`src/rtl/dcb_pkg.sv`:
```
// =============================================================================
// Module      : dcb_pkg
// Description : Shared constants and types for the DCB receive buffer.
// Revision    : 1.0 - initial release
// =============================================================================
`default_nettype none

package dcb_pkg;

    localparam int DCB_DATA_WIDTH = 32;
    localparam int DCB_FIFO_DEPTH = 8;

    // Per-cycle transfer decision: store, hand off to consumer, or discard.
    typedef struct packed {
        logic wr;
        logic rd;
        logic drop;
    } dcb_xfer_t;

endpackage : dcb_pkg

`default_nettype wire

```
`src/rtl/dcb_fifo_mem.sv`:
```
// =============================================================================
// Module      : dcb_fifo_mem
// Description : Unreset register array, one write port, one async read port.
// Revision    : 1.0 - initial release
// =============================================================================
`default_nettype none

module dcb_fifo_mem #(
    parameter int DATA_WIDTH = 32,
    parameter int DEPTH      = 8,
    parameter int ADDR_W     = $clog2(DEPTH)
) (
    input  logic                  clk,
    input  logic                  i_wr_en,
    input  logic [ADDR_W-1:0]     i_wr_addr,
    input  logic [DATA_WIDTH-1:0] i_wr_data,
    input  logic [ADDR_W-1:0]     i_rd_addr,
    output logic [DATA_WIDTH-1:0] o_rd_data
);

    logic [DATA_WIDTH-1:0] mem_q [DEPTH];

    always_ff @(posedge clk) begin
        if (i_wr_en) begin
            mem_q[i_wr_addr] <= i_wr_data;
        end
    end

    assign o_rd_data = mem_q[i_rd_addr];

endmodule : dcb_fifo_mem

`default_nettype wire

```
`src/rtl/dcb_rx_buffer.sv`:
```
// =============================================================================
// Module      : dcb_rx_buffer
// Description : Registered FWFT receive FIFO with overflow drop counting.
// Revision    : 1.0 - initial release
// =============================================================================
`default_nettype none

module dcb_rx_buffer
    import dcb_pkg::*;
#(
    parameter int DATA_WIDTH = DCB_DATA_WIDTH,
    parameter int FIFO_DEPTH = DCB_FIFO_DEPTH,
    parameter int CNT_WIDTH  = 16
) (
    input  logic                          dcb_clk,
    input  logic                          dcb_rst_n,
    input  logic                          dcb_in_val,
    input  logic [DATA_WIDTH-1:0]         dcb_in_data,
    output logic                          dcb_out_val,
    output logic [DATA_WIDTH-1:0]         dcb_out_data,
    input  logic                          dcb_out_rdy,
    output logic [$clog2(FIFO_DEPTH):0]   fifo_level,
    output logic                          fifo_full,
    output logic                          fifo_empty,
    output logic [CNT_WIDTH-1:0]          drop_cnt,
    output logic                          ovf_flag,
    input  logic                          ovf_clr
);

    localparam int c_ptr_w = $clog2(FIFO_DEPTH);
    localparam int c_lvl_w = c_ptr_w + 1;
    localparam logic [c_lvl_w-1:0] c_full_lvl = c_lvl_w'(FIFO_DEPTH);

    logic [c_ptr_w-1:0]    wr_ptr_q, wr_ptr_d;
    logic [c_ptr_w-1:0]    rd_ptr_q, rd_ptr_d;
    logic [c_lvl_w-1:0]    level_q, level_d;
    logic [c_lvl_w-1:0]    remaining;
    logic [CNT_WIDTH-1:0]  drop_cnt_q, drop_cnt_d;
    logic                  ovf_q, ovf_d;
    logic [DATA_WIDTH-1:0] out_data_q, out_data_d;
    logic [DATA_WIDTH-1:0] mem_rdata;
    logic                  full;
    dcb_xfer_t             xfer;

    assign full = (level_q == c_full_lvl);

    always_comb begin
        xfer.wr   = dcb_in_val & ~full;
        xfer.rd   = (level_q != '0) & dcb_out_rdy;
        xfer.drop = dcb_in_val & full;

        wr_ptr_d  = wr_ptr_q + c_ptr_w'(xfer.wr);
        rd_ptr_d  = rd_ptr_q + c_ptr_w'(xfer.rd);
        level_d   = level_q + c_lvl_w'(xfer.wr) - c_lvl_w'(xfer.rd);
        remaining = level_q - c_lvl_w'(xfer.rd);

        // Next head comes straight from the input when nothing older survives the edge.
        out_data_d = out_data_q;
        if (xfer.wr && (remaining == '0)) begin
            out_data_d = dcb_in_data;
        end else if (xfer.rd) begin
            out_data_d = mem_rdata;
        end

        drop_cnt_d = drop_cnt_q;
        if (xfer.drop) begin
            if (ovf_clr) begin
                drop_cnt_d = CNT_WIDTH'(1);
            end else if (!(&drop_cnt_q)) begin
                drop_cnt_d = drop_cnt_q + CNT_WIDTH'(1);
            end
        end else if (ovf_clr) begin
            drop_cnt_d = '0;
        end

        ovf_d = xfer.drop | (ovf_q & ~ovf_clr);
    end

    always_ff @(posedge dcb_clk or negedge dcb_rst_n) begin
        if (!dcb_rst_n) begin
            wr_ptr_q   <= '0;
            rd_ptr_q   <= '0;
            level_q    <= '0;
            drop_cnt_q <= '0;
            ovf_q      <= 1'b0;
        end else begin
            wr_ptr_q   <= wr_ptr_d;
            rd_ptr_q   <= rd_ptr_d;
            level_q    <= level_d;
            drop_cnt_q <= drop_cnt_d;
            ovf_q      <= ovf_d;
        end
    end

    always_ff @(posedge dcb_clk) begin
        out_data_q <= out_data_d;
    end

    dcb_fifo_mem #(
        .DATA_WIDTH (DATA_WIDTH),
        .DEPTH      (FIFO_DEPTH),
        .ADDR_W     (c_ptr_w)
    ) u_mem (
        .clk        (dcb_clk),
        .i_wr_en    (xfer.wr),
        .i_wr_addr  (wr_ptr_q),
        .i_wr_data  (dcb_in_data),
        .i_rd_addr  (rd_ptr_d),
        .o_rd_data  (mem_rdata)
    );

    assign dcb_out_val  = (level_q != '0);
    assign dcb_out_data = out_data_q;
    assign fifo_level   = level_q;
    assign fifo_full    = full;
    assign fifo_empty   = (level_q == '0);
    assign drop_cnt     = drop_cnt_q;
    assign ovf_flag     = ovf_q;

endmodule : dcb_rx_buffer

`default_nettype wire

```
`config.mk`:
```
export PLATFORM = asap7
export DESIGN_NAME = dcb_rx_buffer
export DESIGN_NICKNAME = d
export VERILOG_FILES = /design/src/rtl/dcb_pkg.sv /design/src/rtl/dcb_fifo_mem.sv /design/src/rtl/dcb_rx_buffer.sv
export SDC_FILE = /design/constraint.sdc
export NUM_CORES = 1
export LEC_CHECK = 0
export ABC_AREA = 1
export BUFFER_PORTS_ARGS = -buffer_cell BUFx2_ASAP7_75t_R
export CAP_MARGIN = 10
export CORE_MARGIN = 1
export CORE_UTILIZATION = 45
export CORNER = TC
export DETAILED_ROUTE_END_ITERATION = 8
export GPL_TIMING_DRIVEN = 0
export PLACE_DENSITY = 0.65
export RECOVER_POWER = 25
export REMOVE_ABC_BUFFERS = 1
export SLEW_MARGIN = 40
export SYNTH_ARGS = -nofsm -noshare
export SYNTH_HDL_FRONTEND = slang
export SYNTH_SLANG_ARGS = --single-unit
```
`constraint.sdc`:
```
# times in ps, capacitances in fF
create_clock -name dcb_clk -period 544 [get_ports dcb_clk]
set_input_delay 54.4 -clock dcb_clk [delete_from_list [all_inputs] [get_ports dcb_clk]]
set_output_delay 54.4 -clock dcb_clk [all_outputs]
set_load 2 [all_outputs]
```
==> results of run 1 <==
## kinds of logic after synthesis
kind of cell / count (synthesis) / share of synthesized area (%)
XOR/XNOR: 17 / 1.17
buffers and inverters: 278 / 7.55
other: 1 / 0.0188
AND/OR/NAND/NOR: 583 / 22.2
flip-flops: 315 / 40.5
AO/OA/AOI/OAI: 595 / 28.5
adder cells (fa/ha/maj): 1 / 0.0877
## final cells by class
cell class | count | area share (%)
clock inverters | 1 | 0.0275
flip-flops and latches | 315 | 35.6
tie cells | 27 | 0.446
well taps | 166 | 1.83
multi-input cells | 1196 | 45.6
repair buffers | 255 | 11.7
inverters | 119 | 2.00
clock buffers | 31 | 2.80
## through the flow
stage | area [um2] | setup TNS, ps | util, % | hold WS [ps] | instances
after global routing | 265 | 0 | 52.1 | 0.169 | 2110
after detailed placement | 257 | 0 | 50.5 | 51.7 | 2065
after global placement | 233 | -37134 | 45.9 | 51.6 | 1915
final | 265 | 0 | 52.1 | 2.86 | 2110
after CTS | 265 | 0 | 52.1 | 0.117 | 2105
after floorplan | 222 | -17001 | - | 33.2 | 1657
## placed cells by master, fill, tap and decap left out, drive strengths merged, types with 2 or more instances in the layout
| master | n |
|---|---|
| AND2 | 31 |
| AND3 | 40 |
| AND4 | 2 |
| AO21 | 139 |
| AOI21 | 39 |
| AOI22 | 32 |
| BUF | 286 |
| DFFASRHQN | 27 |
| DFFHQN | 288 |
| INV | 120 |
| NAND2 | 291 |
| NOR2 | 180 |
| OA21 | 3 |
| OAI21 | 381 |
| OR3 | 33 |
| OR4 | 2 |
| TIEHI | 27 |
| XOR2 | 16 |
## cells in the mapped netlist (3+ instances only)
library cell	number
BUFx4f	5
DFFASRHQNx1	27
AOI21x1	39
NOR2x1	175
BUFx3	34
AO21x1	139
XOR2x2	16
DFFHQNx1	288
OA21x2	3
NOR2x2	5
AND2x2	29
OAI21x1	381
AOI22x1	32
INVx1	117
NAND2x1	290
BUFx2	119
AND3x1	40
OR3x1	33
## worst paths after layout
kind	end	cells past startpoint
min	dcb_out_data[20]$_DFFE_PP_	3
min reg2reg	u_mem.mem_q[5][14]$_DFFE_PP_	1
max	dcb_out_data[7]$_DFFE_PP_	17
max in group asynchronous	drop_cnt[14]$_DFFE_PN0P_	5
max reg2reg	dcb_out_data[7]$_DFFE_PP_	17
min in group asynchronous	drop_cnt[13]$_DFFE_PN0P_	4
## sequential cells by signal, indices dropped and copies added, names as in the netlist
signal        flops
fifo_level        4
ovf_flag          1
drop_cnt         16
dcb_out_data     32
u_mem.mem_q     256
wr_ptr_q          3
rd_ptr_q          3
## power groups by stage
stage	Clock, mW	Sequential (mW)	Combinational, mW
after global placement	0	1.59	1.94
after floorplan	0	1.58	1.74
after global routing	0.547	1.60	2.32
after detailed placement	0	1.60	2.22
after CTS	0.527	1.58	2.23
final	0.520	1.58	2.21
## repair_timing
item                       CTS  global route
resized for setup            0             1
hold buffers                 8             5
hold endpoints to repair    31             7
setup endpoints to repair    0             7
## per-layer routing
| metal | vias up | routed length [um] | GRT usage, % |
|---|---|---|---|
| M2 | 8428 | 1910 | 22.1 |
| M5 | 0 | 108 | 1.69 |
| M4 | 89 | 276 | 1.37 |
| M7 | - | 0 | 0 |
| M3 | 496 | 2230 | 18.7 |
| M1 | 6071 | - | - |
| M6 | 0 | 0 | 0 |
## worst reg2reg max path, stage by stage, from the launching register on
cell	delay (ps)
DFFASRHQNx1	74
NAND2x1	28
OAI21x1	35
NOR2x2	35
BUFx6f	30
BUFx6f	24
BUFx6f	23
BUFx6f	23
BUFx4f	27
NOR2x1	35
BUFx6f	33
BUFx6f	23
BUFx4f	27
BUFx6f	27
NAND2x1	12
AND3x1	27
NOR2x1	14
OAI21x1	13
==> summary.txt, run 1 <==
Die
  • Initial Util: 45.8%
  • Rows: 83
  • Die Span X: 24.7 um
  • I/O pin cnt: 93
  • Core Box Area: 508 um2
  • Die area: 612 um2
  • DIE HEIGHT: 24.7 um

Layout
  • Final nets: 1971
  • Filler instances: 2510
  • P&R area growth vs syn: 13.7%
  • Layout cell share with drive strength beyond 1: 17.7%
  • Reg area: 94.2 um2
  • Multi-input logic area: 121 um2
  • ANT cells: 0

Pwr
  • Gate power share: 51.3%
  • Overall power: 4.30 mW
  • Power Dens Cells: 16300 nW/um2
  • Sw frac: 39.6%
  • Cell internal pwr: 2.60 mW
  • Worst vdd ir: 5.80 mV
  • Leak: 229 nW
  • NetSw: 1.70 mW
  • Part of the power in registers: 36.7%
  • Clock power frac: 12.1%

Logic synthesis
  • Yosys top cell area share: 36.1%
  • Post-synth cell types: 32
  • Leading area contributor after synthesis: DFFHQNx1
  • Seq cells post-synth: 315
  • Synth Instances: 1790
  • Post-synthesis async set-or-reset flop share: 8.57%
  • Mean Syn Cell Area: 0.130 um2
  • Share of the yosys chip area belonging to registers: 40.5%
  • Synth area leaders: DFFHQNx1 36%, OAI21x1 19%, NAND2x1 11%
  • Top_reg_cell synth: DFFHQNx1
  • Mapped Area: 233 um2
  • Synth Warn #: 1

STA
  • Final Hold Vio Count: 0
  • Final min period: 523 ps
  • Fin worst setup slack: 21.3 ps
  • RSZ-0062 raised after global routing: no
  • Worst slew pin tran: 133 ps
  • Slew margin rel.: 58.4%
  • Final Slew Violations: 0
  • Clock Skews: 7.50 ps
  • Final period util: 96.1%
  • Final number of setup-violating endpoints: 0
  • Fmax: 1.91 GHz

Clocking
  • Clock Path Buffers: 3
  • Sink Count: 315
  • H-Tree Depth: 1
  • CTS buffer count: 19
  • TritonCTS clock tree: built
  • Post-CTS setup buffers: 0
  • Reg clk slew, reported paths: 17 ps
  • Clock Latency Late Sink: 89 ps
  • Clock root buffer: BUFx8

Worst setup path
  • Setup crit start: fifo_level[1]$_DFF_PN0_
  • Critical Path Start Type: flop
  • Cells along the critical path: NAND2x1 -> OAI21x1 -> NOR2x2 -> BUFx6f -> BUFx6f -> BUFx6f -> BUFx6f -> BUFx4f -> NOR2x1 -> BUFx6f -> BUFx6f -> BUFx4f -> BUFx6f -> NAND2x1 -> AND3x1 -> NOR2x1 -> OAI21x1
  • Largest delay contributor family on the critical path: buffers and inverters
  • Crit path DAT: 595 ps
  • Crit path largest cell delay: 74 ps
  • Worst path slowest cell: DFFASRHQNx1
  • Reg-to-Reg Start: fifo_level[1]$_DFF_PN0_
  • Worst EP required: 617 ps
  • Worst setup EP type: flop
  • Kind of critical path: flop to flop
  • CP Max Fanout: 7
  • Flop-to-flop setup slack: 21 ps
  • Most frequent CP cell: BUFx6f
  • Crit path buf inv count: 9

Detailed routing
  • Antenna-violating nets left: 0
  • WL final: 4530 um
  • Residual DRC: 0
  • Router iterations before antenna repair: 4
  • Drt wl/cell: 2.15 um
  • Initial DRC count: 245
  • Via-per-instance ratio: 7.15
  • Routed via count: 15.1k

Hold path
  • Min-Delay Path Class: input port to flop
  • Hold path startpoint: dcb_in_data[20]

Global routing
  • Vias in the first global route: 13.9k
  • First-pass GRT wire length: 7270 um
  • Total global routing overflow: 0
  • All-Layer GR Usage: 9.04%
  • Largest net degree at the start of global routing: 30

Placement
  • HPWL Detailed: 3460 um
  • GPL Wtd Cong: 0.527
  • Placement Setup Slack: 2.63 ps
  • IO buf count: 92

Flow run
  • Max_cap viols: 0

Outcome
  • Status: complete, no violations
No activity file was read; power rests on OpenSTA's default activity.
==> inputs of run 2 (changes only) <==
Settings changed: CAP_MARGIN 10 to 20, CTS_BUF_LIST set to BUFx8_ASAP7_75t_R BUFx16f_ASAP7_75t_R.
==> run 2 against run 1 <==
  * Clock-buffer cell count shrank 6
  * Worst hold slack got worse by 0.56 ps
  * Routed wire length increased by 0.38%
  * Critical path depth stayed put
  * Maximum frequency about the same
  * Clock power is 3% lower
  * Sequential share of layout area rose by 0.057 points
  * Total power down 0.35%
  * Utilization down 0.083 points
  * Non-clock buffer count shrank 2
  * Global-route usage barely moved
  * Largest cell class unchanged
==> summary.txt, run 2 (synthesis gave the netlist of run 1 again) <==
Pwr
  • Part of the power in registers: 36.8%
  • Power Dens Cells: 16200 nW/um2
  • Cell internal pwr: 2.58 mW
  • Worst vdd ir: 5.79 mV
  • Leak: 228 nW
  • Sw frac: 39.7%
  • Gate power share: 51.5%
  • Clock power frac: 11.8%
  • NetSw: 1.70 mW

Worst setup path
  • Most frequent CP cell: BUFx6f
  • Kind of critical path: flop to flop
  • Largest delay contributor family on the critical path: buffers and inverters
  • Reg-to-Reg Start: fifo_level[1]$_DFF_PN0_
  • Critical Path Start Type: flop
  • CP Max Fanout: 7
  • Flop-to-flop setup slack: 21 ps
  • Worst EP required: 617 ps
  • Worst setup EP type: flop
  • Crit path largest cell delay: 74 ps
  • Cells along the critical path: NAND2x1 -> OAI21x1 -> NOR2x2 -> BUFx6f -> BUFx6f -> BUFx6f -> BUFx6f -> BUFx4f -> NOR2x1 -> BUFx6f -> BUFx6f -> BUFx4f -> BUFx6f -> NAND2x1 -> AND3x1 -> NOR2x1 -> OAI21x1
  • Crit path buf inv count: 9
  • R2R Path End: dcb_out_data[7]$_DFFE_PP_
  • Crit path DAT: 595 ps
  • R2R depth: 17
  • Worst path slowest cell: DFFASRHQNx1

Hold path
  • Hold path startpoint: dcb_in_data[20]
  • Min-Delay Path Class: input port to flop
  • Worst hold stages: 3
  • WHS Endpoint: dcb_out_data[20]$_DFFE_PP_

Layout
  • Filler instances: 2515
  • P&R area growth vs syn: 13.6%
  • Most frequent cells in the layout: 381 x OAI21x1, 291 x NAND2x1, 288 x DFFHQNx1, 176 x NOR2x1, 139 x AO21x1
  • Reg area: 94.2 um2
  • Multi-input logic area: 121 um2
  • Biggest register: u_mem.mem_q
  • Layout cell share with drive strength beyond 1: 17.5%
  • Final nets: 1969
  • Most common cell after layout, fill and taps aside: OAI21x1
  • Max reg flops: 256
  • ANT cells: 0

Global routing
  • First-pass GRT wire length: 7270 um
  • Total global routing overflow: 0
  • Largest net degree at the start of global routing: 30
  • All-Layer GR Usage: 9.04%
  • Vias in the first global route: 13.9k

Detailed routing
  • Residual DRC: 0
  • Antenna-violating nets left: 0
  • Via-per-instance ratio: 7.16
  • WL final: 4550 um
  • Drt wl/cell: 2.16 um
  • Initial DRC count: 248
  • Routed via count: 15.1k
  • Router iterations before antenna repair: 4

STA
  • Worst slew pin tran: 133 ps
  • Setup tns final: 0 ps
  • Slew margin rel.: 58.5%
  • Clock Skews: 7.56 ps
  • Fin Hold WS: 2.30 ps
  • Fmax: 1.91 GHz
  • Final Hold Vio Count: 0
  • Final period util: 96.1%
  • Final number of setup-violating endpoints: 0
  • Final Slew Violations: 0
  • Final min period: 523 ps
  • RSZ-0062 raised after global routing: no

Clocking
  • Clock Path Buffers: 3
  • Sink Count: 315
  • Post-CTS setup buffers: 0
  • H-Tree Depth: 1
  • CTS buffer count: 19
  • TritonCTS clock tree: built
  • Clock root buffer: BUFx8
  • Clock Latency Late Sink: 89 ps
  • Reg clk slew, reported paths: 18 ps

Placement
  • HPWL Detailed: 3460 um
  • IO buf count: 92
  • GPL Wtd Cong: 0.527

Die
  • DIE HEIGHT: 24.7 um
  • I/O pin cnt: 93
  • Rows: 83
  • Die Span X: 24.7 um
  • Core Box Area: 508 um2
  • Die area: 612 um2
  • Initial Util: 45.8%

Outcome
  • Status: complete, no violations

Flow run
  • Max_cap viols: 0
[run 2: worst max-delay path by stage]
stage	cells past startpoint	end	from	slack, ps
floorplan	8	dcb_out_data[10]$_DFFE_PP_	fifo_level[1]$_DFF_PN0_	-523
global placement	8	dcb_out_data[15]$_DFFE_PP_	fifo_level[1]$_DFF_PN0_	-917
detailed placement	17	dcb_out_data[7]$_DFFE_PP_	fifo_level[1]$_DFF_PN0_	3
CTS	17	dcb_out_data[7]$_DFFE_PP_	fifo_level[1]$_DFF_PN0_	4
global route	17	dcb_out_data[7]$_DFFE_PP_	fifo_level[1]$_DFF_PN0_	1
finish	17	dcb_out_data[7]$_DFFE_PP_	fifo_level[1]$_DFF_PN0_	21
[run 2: tightest hold or removal path, stage by stage]
cell and delay [ps]:
BUFx2 27, AOI22x1 17, OAI21x1 8
[run 2: final cells by class]
cell class | count | share of cell area, %
multi-input cells | 1196 | 45.7
clock buffers | 25 | 2.59
clock inverters | 7 | 0.138
repair buffers | 253 | 11.7
well taps | 166 | 1.83
tie cells | 27 | 0.447
inverters | 119 | 2.00
flip-flops and latches | 315 | 35.7
[run 2: power groups by stage]
stage	logic [mW]	registers, mW	clock network [mW]
after floorplan	1.74	1.58	0
after global placement	1.94	1.59	0
after detailed placement	2.22	1.60	0
after CTS	2.23	1.58	0.511
after global routing	2.32	1.60	0.532
final	2.21	1.58	0.505
[run 2: layer usage]
| metal | GRT usage, % | wire length [um] | up-vias | share of wire [%] |
|---|---|---|---|---|
| M2 | 22.1 | 1930 | 8430 | 42 |
| M6 | 0 | 0 | 0 | 0 |
| M3 | 18.7 | 2240 | 514 | 49 |
| M7 | 0 | 0 | - | 0 |
| M5 | 1.69 | 108 | 0 | 2.4 |
| M4 | 1.37 | 272 | 89 | 6.0 |
| M1 | - | - | 6067 | - |
[run 2: what timing repair did]
item                                    CTS  global route
resized for setup                         0             1
endpoints found under the hold margin    31             5
hold buffers                              8             3
endpoints found under the setup margin    0             7
[run 2: through the flow]
step                worst slack, ps  cell area (um2)  util, %  instances  total power [mW]
floorplan                      -523              222        -       1657              3.32
global placement               -917              233     45.9       1915              3.53
detailed placement             2.63              257     50.5       2065              3.83
CTS                            4.18              264     52.0       2105              4.32
global route                   1.45              264     52.0       2108              4.45
finish                         21.4              264     52.0       2108              4.29
==> inputs of run 3 (changes only) <==
Settings changed: BUFFER_PORTS_ARGS -buffer_cell BUFx2_ASAP7_75t_R to -buffer_cell BUFx4_ASAP7_75t_R, HOLD_SLACK_MARGIN set to 8.0, SLEW_MARGIN 40 to 20.
==> run 3 against run 2 <==
  * Register-to-register slack gained 9.7 ps
  * Clock skew increased by 1.4 ps
  * Sequential power hardly changed
  * Via count is 0.65% higher
  * Final cell count down 0.90%
  * Clock-buffer cell count increased by 1
  * Total power is 0.57% lower
  * Setup slack improved by 9.7 ps
  * Sequential share of layout area hardly changed
==> summary.txt, run 3 (synthesis gave the netlist of run 1 again) <==
Die
  • DIE HEIGHT: 24.7 um
  • Core Box Area: 508 um2
  • Initial Util: 45.8%
  • I/O pin cnt: 93
  • Rows: 83
  • Die Span X: 24.7 um
  • Die area: 612 um2

STA
  • Fmax: 1.95 GHz
  • RSZ-0062 raised after global routing: no
  • Final number of setup-violating endpoints: 0
  • Fin Hold WS: 17.8 ps
  • Final period util: 94.3%
  • Final Slew Violations: 0
  • Clock Skews: 8.95 ps
  • Final Hold Vio Count: 0
  • Worst slew pin tran: 131 ps
  • Final min period: 513 ps
  • Slew margin rel.: 58.9%

Layout
  • P&R area growth vs syn: 13.5%
  • Final Non-Filler Cells: 2089
  • Most common cell after layout, fill and taps aside: OAI21x1
  • Most frequent cells in the layout: 381 x OAI21x1, 291 x NAND2x1, 288 x DFFHQNx1, 175 x NOR2x1, 139 x AO21x1
  • ANT cells: 0
  • Layout cell share with drive strength beyond 1: 16.6%
  • Final nets: 1948
  • Filler instances: 2549
  • Max reg flops: 256
  • Biggest register: u_mem.mem_q
  • Finished Core Util: 52.0%

Global routing
  • Total global routing overflow: 0
  • All-Layer GR Usage: 9.04%
  • First-pass GRT wire length: 7270 um
  • Vias in the first global route: 13.9k
  • Largest net degree at the start of global routing: 33

Worst setup path
  • Most frequent CP cell: BUFx6f
  • Crit path to: dcb_out_data[9]$_DFFE_PP_
  • Crit path DAT: 588 ps
  • Cells along the critical path: NAND2x1 -> OAI21x1 -> NOR2x1 -> BUFx6f -> BUFx6f -> BUFx6f -> BUFx6f -> NOR2x2 -> BUFx6f -> BUFx6f -> BUFx6f -> BUFx6f -> AND2x2 -> OAI21x1 -> NOR2x1 -> OAI21x1
  • Setup crit start: fifo_level[1]$_DFF_PN0_
  • Crit path largest cell delay: 75 ps
  • Flop-to-flop setup slack: 31 ps
  • Worst EP required: 619 ps
  • Critical Path Start Type: flop
  • Worst path slowest cell: DFFASRHQNx1
  • Kind of critical path: flop to flop
  • Worst setup EP type: flop
  • R2R depth: 16
  • Reg-to-Reg Start: fifo_level[1]$_DFF_PN0_
  • CP Max Fanout: 12
  • R2R Path End: dcb_out_data[9]$_DFFE_PP_

Clocking
  • Clock Path Buffers: 3
  • Clock Latency Late Sink: 91 ps
  • H-Tree Depth: 1
  • TritonCTS clock tree: built
  • Reg clk slew, reported paths: 17 ps
  • Clock root buffer: BUFx8
  • CTS buffer count: 19
  • Sink Count: 315

Detailed routing
  • Residual DRC: 0
  • Drt wl/cell: 2.18 um
  • Antenna-violating nets left: 0
  • Router iterations before antenna repair: 4
  • Initial DRC count: 211
  • Routed via count: 15.2k
  • Via-per-instance ratio: 7.28
  • WL final: 4560 um

Flow run
  • Max_cap viols: 0

Pwr
  • Worst vdd ir: 5.07 mV
  • Power Dens Cells: 16100 nW/um2
  • Leak: 227 nW

Placement
  • GPL Wtd Cong: 0.525
  • Post-Place Cells: 2018
  • HPWL Detailed: 3400 um
  • IO buf count: 92

Hold path
  • Min-Delay Path Class: input port to flop

Outcome
  • Status: complete, no violations
[run 3: cell type report]
class,instances,area (um2),area share [%]
clock buffers,26,6.88,2.61
well taps,166,4.84,1.83
flip-flops and latches,315,94.2,35.7
tie cells,27,1.18,0.447
repair buffers,232,30.2,11.4
multi-input cells,1196,121,45.7
inverters,119,5.25,1.99
clock inverters,8,0.744,0.282
[run 3: how the worst min path moves through the flow]
stage | start | to | slack, ps | cells after the start
finish | dcb_in_data[27] | dcb_out_data[27]$_DFFE_PP_ | 18 | 4
global route | dcb_in_val | ovf_flag$_DFF_PN0_ | 13 | 3
global placement | u_mem.mem_q[5][19]$_DFFE_PP_ | u_mem.mem_q[5][19]$_DFFE_PP_ | 51 | 1
floorplan | dcb_rst_n | drop_cnt[0]$_DFFE_PN0P_ | 33 | 0
detailed placement | u_mem.mem_q[4][27]$_DFFE_PP_ | u_mem.mem_q[4][27]$_DFFE_PP_ | 52 | 1
CTS | dcb_in_data[27] | dcb_out_data[27]$_DFFE_PP_ | 13 | 4
[run 3: timing repair]
| item | in CTS | in global routing |
|---|---|---|
| hold buffers | 35 | 0 |
| endpoints found under the hold margin | 316 | 0 |
| gates resized for setup | 0 | 1 |
| setup buffers | 0 | 0 |
| setup endpoints to repair | 0 | 5 |
[run 3: power breakdown]
group / internal, mW / switching (mW) / total, mW
clock: 0.268 / 0.245 / 0.513
combinational: 0.983 / 1.19 / 2.17
sequential: 1.31 / 0.265 / 1.58
total: 2.56 / 1.70 / 4.26
[run 3: critical path, delay by kind of cell (launching register included)]
| kind | cells | cell delay [ps] |
|---|---|---|
| AOI/OAI and AO/OA | 3 | 58 |
| buffers and inverters | 8 | 220 |
| DFF | 1 | 75 |
| and+or+nand+nor | 5 | 124 |
[run 3: stage by stage]
step / setup slack (ps) / TNS, ps / power, mW / area, um2
final: 31.1 / 0 / 4.26 / 264
after global placement: -917 / -36997 / 3.56 / 236
after floorplan: -523 / -17001 / 3.32 / 222
after CTS: 15.2 / 0 / 4.29 / 264
after detailed placement: 15.2 / 0 / 3.79 / 254
after global routing: 15.7 / 0 / 4.43 / 264
[run 3: routing by layer]
| layer | up-vias | wire length [um] | GRT usage, % |
|---|---|---|---|
| M4 | 89 | 309 | 1.34 |
| M1 | 6027 | - | - |
| M6 | 0 | 0 | 0 |
| M3 | 580 | 2250 | 19.0 |
| M5 | 0 | 109 | 1.51 |
| M7 | - | 0 | 0 |
| M2 | 8502 | 1890 | 22.0 |
